==> config.mk <==
export PLATFORM = ihp-sg13g2
export DESIGN_NAME = prime_sweep_ctrl
export DESIGN_NICKNAME = d
export VERILOG_FILES = /design/src/rtl/prime_sweep_ctrl.sv
export SDC_FILE = /design/constraint.sdc
export NUM_CORES = 1
export LEC_CHECK = 0
export BUFFER_PORTS_ARGS = -buffer_cell sg13g2_buf_2
export CAP_MARGIN = 20
export CELL_PAD_IN_SITES_DETAIL_PLACEMENT = 1
export CELL_PAD_IN_SITES_GLOBAL_PLACEMENT = 2
export CORE_MARGIN = 20
export CORE_UTILIZATION = 34
export CTS_CLUSTER_DIAMETER = 150
export DETAILED_ROUTE_END_ITERATION = 10
export MAX_ROUTING_LAYER = Metal4
export PLACE_DENSITY_LB_ADDON = 0.25
export SLEW_MARGIN = 0
export SYNTH_ARGS = -nofsm -noshare
export SYNTH_HDL_FRONTEND = slang
export SYNTH_SLANG_ARGS = --single-unit
==> constraint.sdc <==
create_clock -name clk -period 1 [get_ports clk]
set_input_delay 0.2 -clock clk [delete_from_list [all_inputs] [get_ports clk]]
set_output_delay 0.2 -clock clk [all_outputs]
set_load 0.02 [all_outputs]
==> src/rtl/prime_sweep_ctrl.sv <==
// Sweeps a contiguous range of 3-bit codes through the prime evaluator and collects P samples.
// Optional golden compare against primes {2,3,5,7} enabled by PRIME_SWEEP_GOLDEN_CHECK_EN.
module prime_sweep_ctrl #(
   parameter int unsigned SETTLE_CYCLES = 1,
   parameter int unsigned START_VAL     = 0,
   parameter int unsigned END_VAL       = 7
) (
   input  logic       clk,
   input  logic       rst,
   input  logic       start,
   output logic       eval_c,
   output logic       eval_b,
   output logic       eval_a,
   input  logic       eval_p,
   output logic       busy,
   output logic       done,
   output logic [7:0] prime_map,
   output logic [3:0] prime_count,
   output logic       mismatch
);

   localparam int unsigned SettleW = (SETTLE_CYCLES > 0) ? $clog2(SETTLE_CYCLES + 1) : 1;
   localparam logic [SettleW-1:0] SettleInit = SettleW'(SETTLE_CYCLES);
   localparam logic [2:0] StartIdx = 3'(START_VAL);
   localparam logic [2:0] EndIdx   = 3'(END_VAL);

   generate
      if (START_VAL > 7 || END_VAL > 7 || END_VAL < START_VAL) begin : g_bad_range
         $error("prime_sweep_ctrl: illegal START_VAL/END_VAL combination");
      end
   endgenerate

   typedef enum logic [1:0] {StIdle, StDrive, StSample, StDone} state_e;

   state_e               state_q;
   logic [2:0]           idx_q;
   logic [SettleW-1:0]   settle_q;
   logic [7:0]           prime_map_q;
   logic [3:0]           prime_count_q;

`ifdef PRIME_SWEEP_GOLDEN_CHECK_EN
   localparam logic [7:0] GoldenMap = 8'hAC;
   logic mismatch_q;
`endif

   always_ff @(posedge clk) begin
      if (rst) begin
         state_q       <= StIdle;
         idx_q         <= '0;
         settle_q      <= '0;
         prime_map_q   <= '0;
         prime_count_q <= '0;
`ifdef PRIME_SWEEP_GOLDEN_CHECK_EN
         mismatch_q    <= 1'b0;
`endif
      end else begin
         unique case (state_q)
            StIdle: begin
               if (start) begin
                  state_q       <= StDrive;
                  idx_q         <= StartIdx;
                  settle_q      <= SettleInit;
                  prime_map_q   <= '0;
                  prime_count_q <= '0;
`ifdef PRIME_SWEEP_GOLDEN_CHECK_EN
                  mismatch_q    <= 1'b0;
`endif
               end
            end
            StDrive: begin
               if (settle_q == '0) begin
                  state_q <= StSample;
               end else begin
                  settle_q <= settle_q - 1'b1;
               end
            end
            StSample: begin
               prime_map_q[idx_q] <= eval_p;
               prime_count_q      <= prime_count_q + {3'b000, eval_p};
`ifdef PRIME_SWEEP_GOLDEN_CHECK_EN
               if (eval_p != GoldenMap[idx_q]) begin
                  mismatch_q <= 1'b1;
               end
`endif
               // Terminal code goes straight to DONE so idx never wraps.
               if (idx_q == EndIdx) begin
                  state_q <= StDone;
               end else begin
                  idx_q    <= idx_q + 3'd1;
                  settle_q <= SettleInit;
                  state_q  <= StDrive;
               end
            end
            StDone: begin
               state_q <= StIdle;
            end
            default: begin
               state_q <= StIdle;
            end
         endcase
      end
   end

   always_comb begin
      busy = (state_q != StIdle);
      done = (state_q == StDone);
      if (state_q == StDrive || state_q == StSample) begin
         {eval_c, eval_b, eval_a} = idx_q;
      end else begin
         {eval_c, eval_b, eval_a} = 3'b000;
      end
   end

   assign prime_map   = prime_map_q;
   assign prime_count = prime_count_q;
`ifdef PRIME_SWEEP_GOLDEN_CHECK_EN
   assign mismatch    = mismatch_q;
`else
   assign mismatch    = 1'b0;
`endif

endmodule

==> results.toml <==
[power_and_ir_drop]
switching_share_pct = 17.89
leakage_nw = 149.5
ir_worst_vdd_mv = 4.069
p_per_area_nw_per_um2 = 657.2
power.internal_mw = 1.242
seqPwrFrac_pct = 66.6
p_comb_share_pct = 9.3
p_switching_mw = 0.2707
power_frac_clock_pct = 24.1

[sta]
min_period_ns = 1.028
max_slew_margin_pct = 91.45
max_freq_mhz = 973.1
setup_slack_ns = -0.02769
fin_hold_ws_ns = 0.1805
worst_slew_pin_slew_ns = 0.2143
hold_violations = 0
setup_tns_ns = -0.06986
rsz0062_at_grt = "true"
drv_fanout = 0
period_share_pct = 102.8
drv_slew = 0
clock_skew_ns = 0.004235
final-setup-viol-count = 3

[floorplanning]
floorplan.rows = 18
die_h_um = 111.4
tapCellCount = 0
dieWidth_um = 111.4
dieArea_um2 = 12410
ios = 22
initial_core_util_pct = 35.85
core_area_um2 = 4834

[setup_path]
cp_num_buf_inv = 2
crit_chain = "buf_1 -> nor2b_2 -> or2_1 -> and2_2 -> buf_8"
slowest_stage = "dfrbpq_2"
timing.rr.start = "state_q[0]"
timing.reg2reg.setup_slack_ns = 0
cp.arrival_ns = 0.83
critPathKind = "register to output pin"
r2r_cells = 6
critPathMaxFanout = 5
start_kind = "register"
crit_family = "simple AND/OR/NAND/NOR gates"
end_kind = "output pin"
required_ns = 0.80
critPathMaxStageDelay_ns = 0.20
reg2reg_to = "settle_q"

[clock_tree]
cts_buffer_depth = 2
root_buffer = "buf_4"
cts_htree_levels = 2
hold_buffers = 0
clock-sinks = 18
cts_tree = "done"
clk_pin_slew_worst_paths_ns = 0.04
cts_buffers = 5
clock_latency_ns = 0.19

[global_routing]
first_global_vias = 898
grt-ovfl-total = 0
antenna_found_initial = 0
grt_pass1_wl_mm = 5.616
grt_util_all_layers_pct = 5.968
grt_max_degree = 9

[placed_design]
hpwl_mm = 2.794
dp_worst_setup_slack_ns = 0.03379
place_area_um2 = 2052
dp_cells = 154
gp_congestion = 0.6106
portBuffers = 20

[finish]
syn2layout_area_growth_pct = 32.88
regArea_um2 = 885.4
post_layout_nonfiller_instances = 169
multi_input_area_um2 = 840.1
final_layout_size_suffix_gt1_share_pct = 29.59
fin_area_um2 = 2302
antennaDiodeCount = 0
fin_nets = 173
final.fill_count = 361

[synth]
ys_seq_area_share_pct = 50.89
ys_ff_latch = 18
ys.flop_type = "dfrbpq_1"
syn_avg_cell_area_um2 = 15.61
synth_area_um2 = 1733
synth_cells = 111
ys_types = 28
yosysWarnings = 1

[min_path]
hold_depth = 2
hp-start = "rst"
min_to = "prime_count[3]"
holdCritPathClass = "input port to register"

[routing]
drtIter0Drc = 50
first_pass_iters = 3
wl_per_cell_um = 21.91
drc = 0
drtAntennaViolNets = 0
routed_wl_mm = 3.703
viasPerCell = 5.154
vias = 871

[job]
drv_cap = 0

[status]
violations = "setup timing"
status = "finished with violations"
-- cell type report --
cell class,count,area share [%]
clock buffers,5,3.152
clock inverters,2,0.4728
inverters,4,0.9456
multi-input cells,83,36.49
flip-flops and latches,18,38.46
tie cells,19,5.989
repair buffers,38,14.50
-- Yosys cell counts, types with 2 or more instances --
cell	count	share of area (%)
nand2_1	19	8.0
dfrbpq_1	18	51
and2_1	9	4.7
nor3_1	9	4.7
o21ai_1	9	4.7
nor2_1	8	3.4
a21oi_1	6	3.1
inv_1	4	1.3
nand2b_1	4	2.1
nor2b_1	3	1.6
buf_4	2	1.7
or2_1	2	1.0
or2_2	2	1.3
xor2_1	2	1.7
-- worst register-to-register path, stage delays in order (launching register included) --
cell and delay [ns]:
dfrbpq_2 0.20, buf_1 0.07, buf_2 0.08, nand3b_1 0.22, nor2_2 0.13, or2_1 0.10
a221oi_1 0.08
-- per-stage QoR --
stage | total power, mW | util [%]
2_1_floorplan | 1.100 | -
3_3_place_gp | 1.130 | 42.46
3_5_place_dp | 1.133 | 42.46
4_1_cts | 1.510 | 45.05
5_1_grt | 1.574 | 47.64
6_report | 1.513 | 47.64
-- registers in the layout, indices dropped and copies added, names as in the netlist --
name	flops
idx_q	3
prime_count	4
prime_map	8
settle_q	1
state_q	2
-- power by group through the flow --
stage	clock [mW]	sequential, mW	combinational, mW
2_1_floorplan	0	1.01	0.0850
3_3_place_gp	0	1.02	0.113
3_5_place_dp	0	1.02	0.115
4_1_cts	0.379	1.01	0.124
5_1_grt	0.409	1.01	0.156
6_report	0.364	1.01	0.141
-- layout by cell type, fill, tap and decap left out, types with 2 or more instances in the layout --
cell type  synthesis  routed
buf_2              0      23
or2_2              2       2
nor3_2             0       6
inv_1              4       6
a21oi_1            6       5
dfrbpq_1          18      16
nor2b_2            1       3
xor2_1             2       2
and2_1             9       8
or2_1              2       2
nor2_2             1       3
o21ai_1            9       9
nor2_1             8       6
nor3_1             9       3
nand2_1           19      18
buf_1              1      14
buf_4              2       5
nand2b_1           4       3
dfrbpq_2           0       2
tiehi              1      18
-- timing repair --
action,CTS,global route
gates resized for setup,4,16
setup buffers,4,4
pin swaps,1,9
setup endpoints to repair,3,17
-- how the worst max path moves through the flow --
stage / end / startpoint / depth (start not counted)
after floorplan: eval_a / state_q[0] / 4
after global routing: eval_c / state_q[0] / 5
after detailed placement: prime_map[6] / state_q[0] / 6
after CTS: eval_c / state_q[0] / 4
after global placement: prime_map[6] / state_q[0] / 6
final: eval_c / state_q[0] / 5
-- routing by layer --
metal | vias to the layer above | wire [um] | global-route usage (%)
Metal5 | - | 0 | -
Metal4 | 0 | 21 | 0
Metal3 | 4 | 1680 | 6.893
Metal2 | 390 | 2001 | 10.69
Metal1 | 477 | - | -
-- logic make-up after synthesis --
kind of cell / share of synthesized area [%]
flip-flops: 50.89
buffers and inverters: 4.712
multiplexers: 1.047
AO/OA/AOI/OAI: 8.691
other: 0.8377
AND/OR/NAND/NOR: 31.31
XOR/XNOR: 2.513
Note: power is estimated with default switching activity, not from simulation.
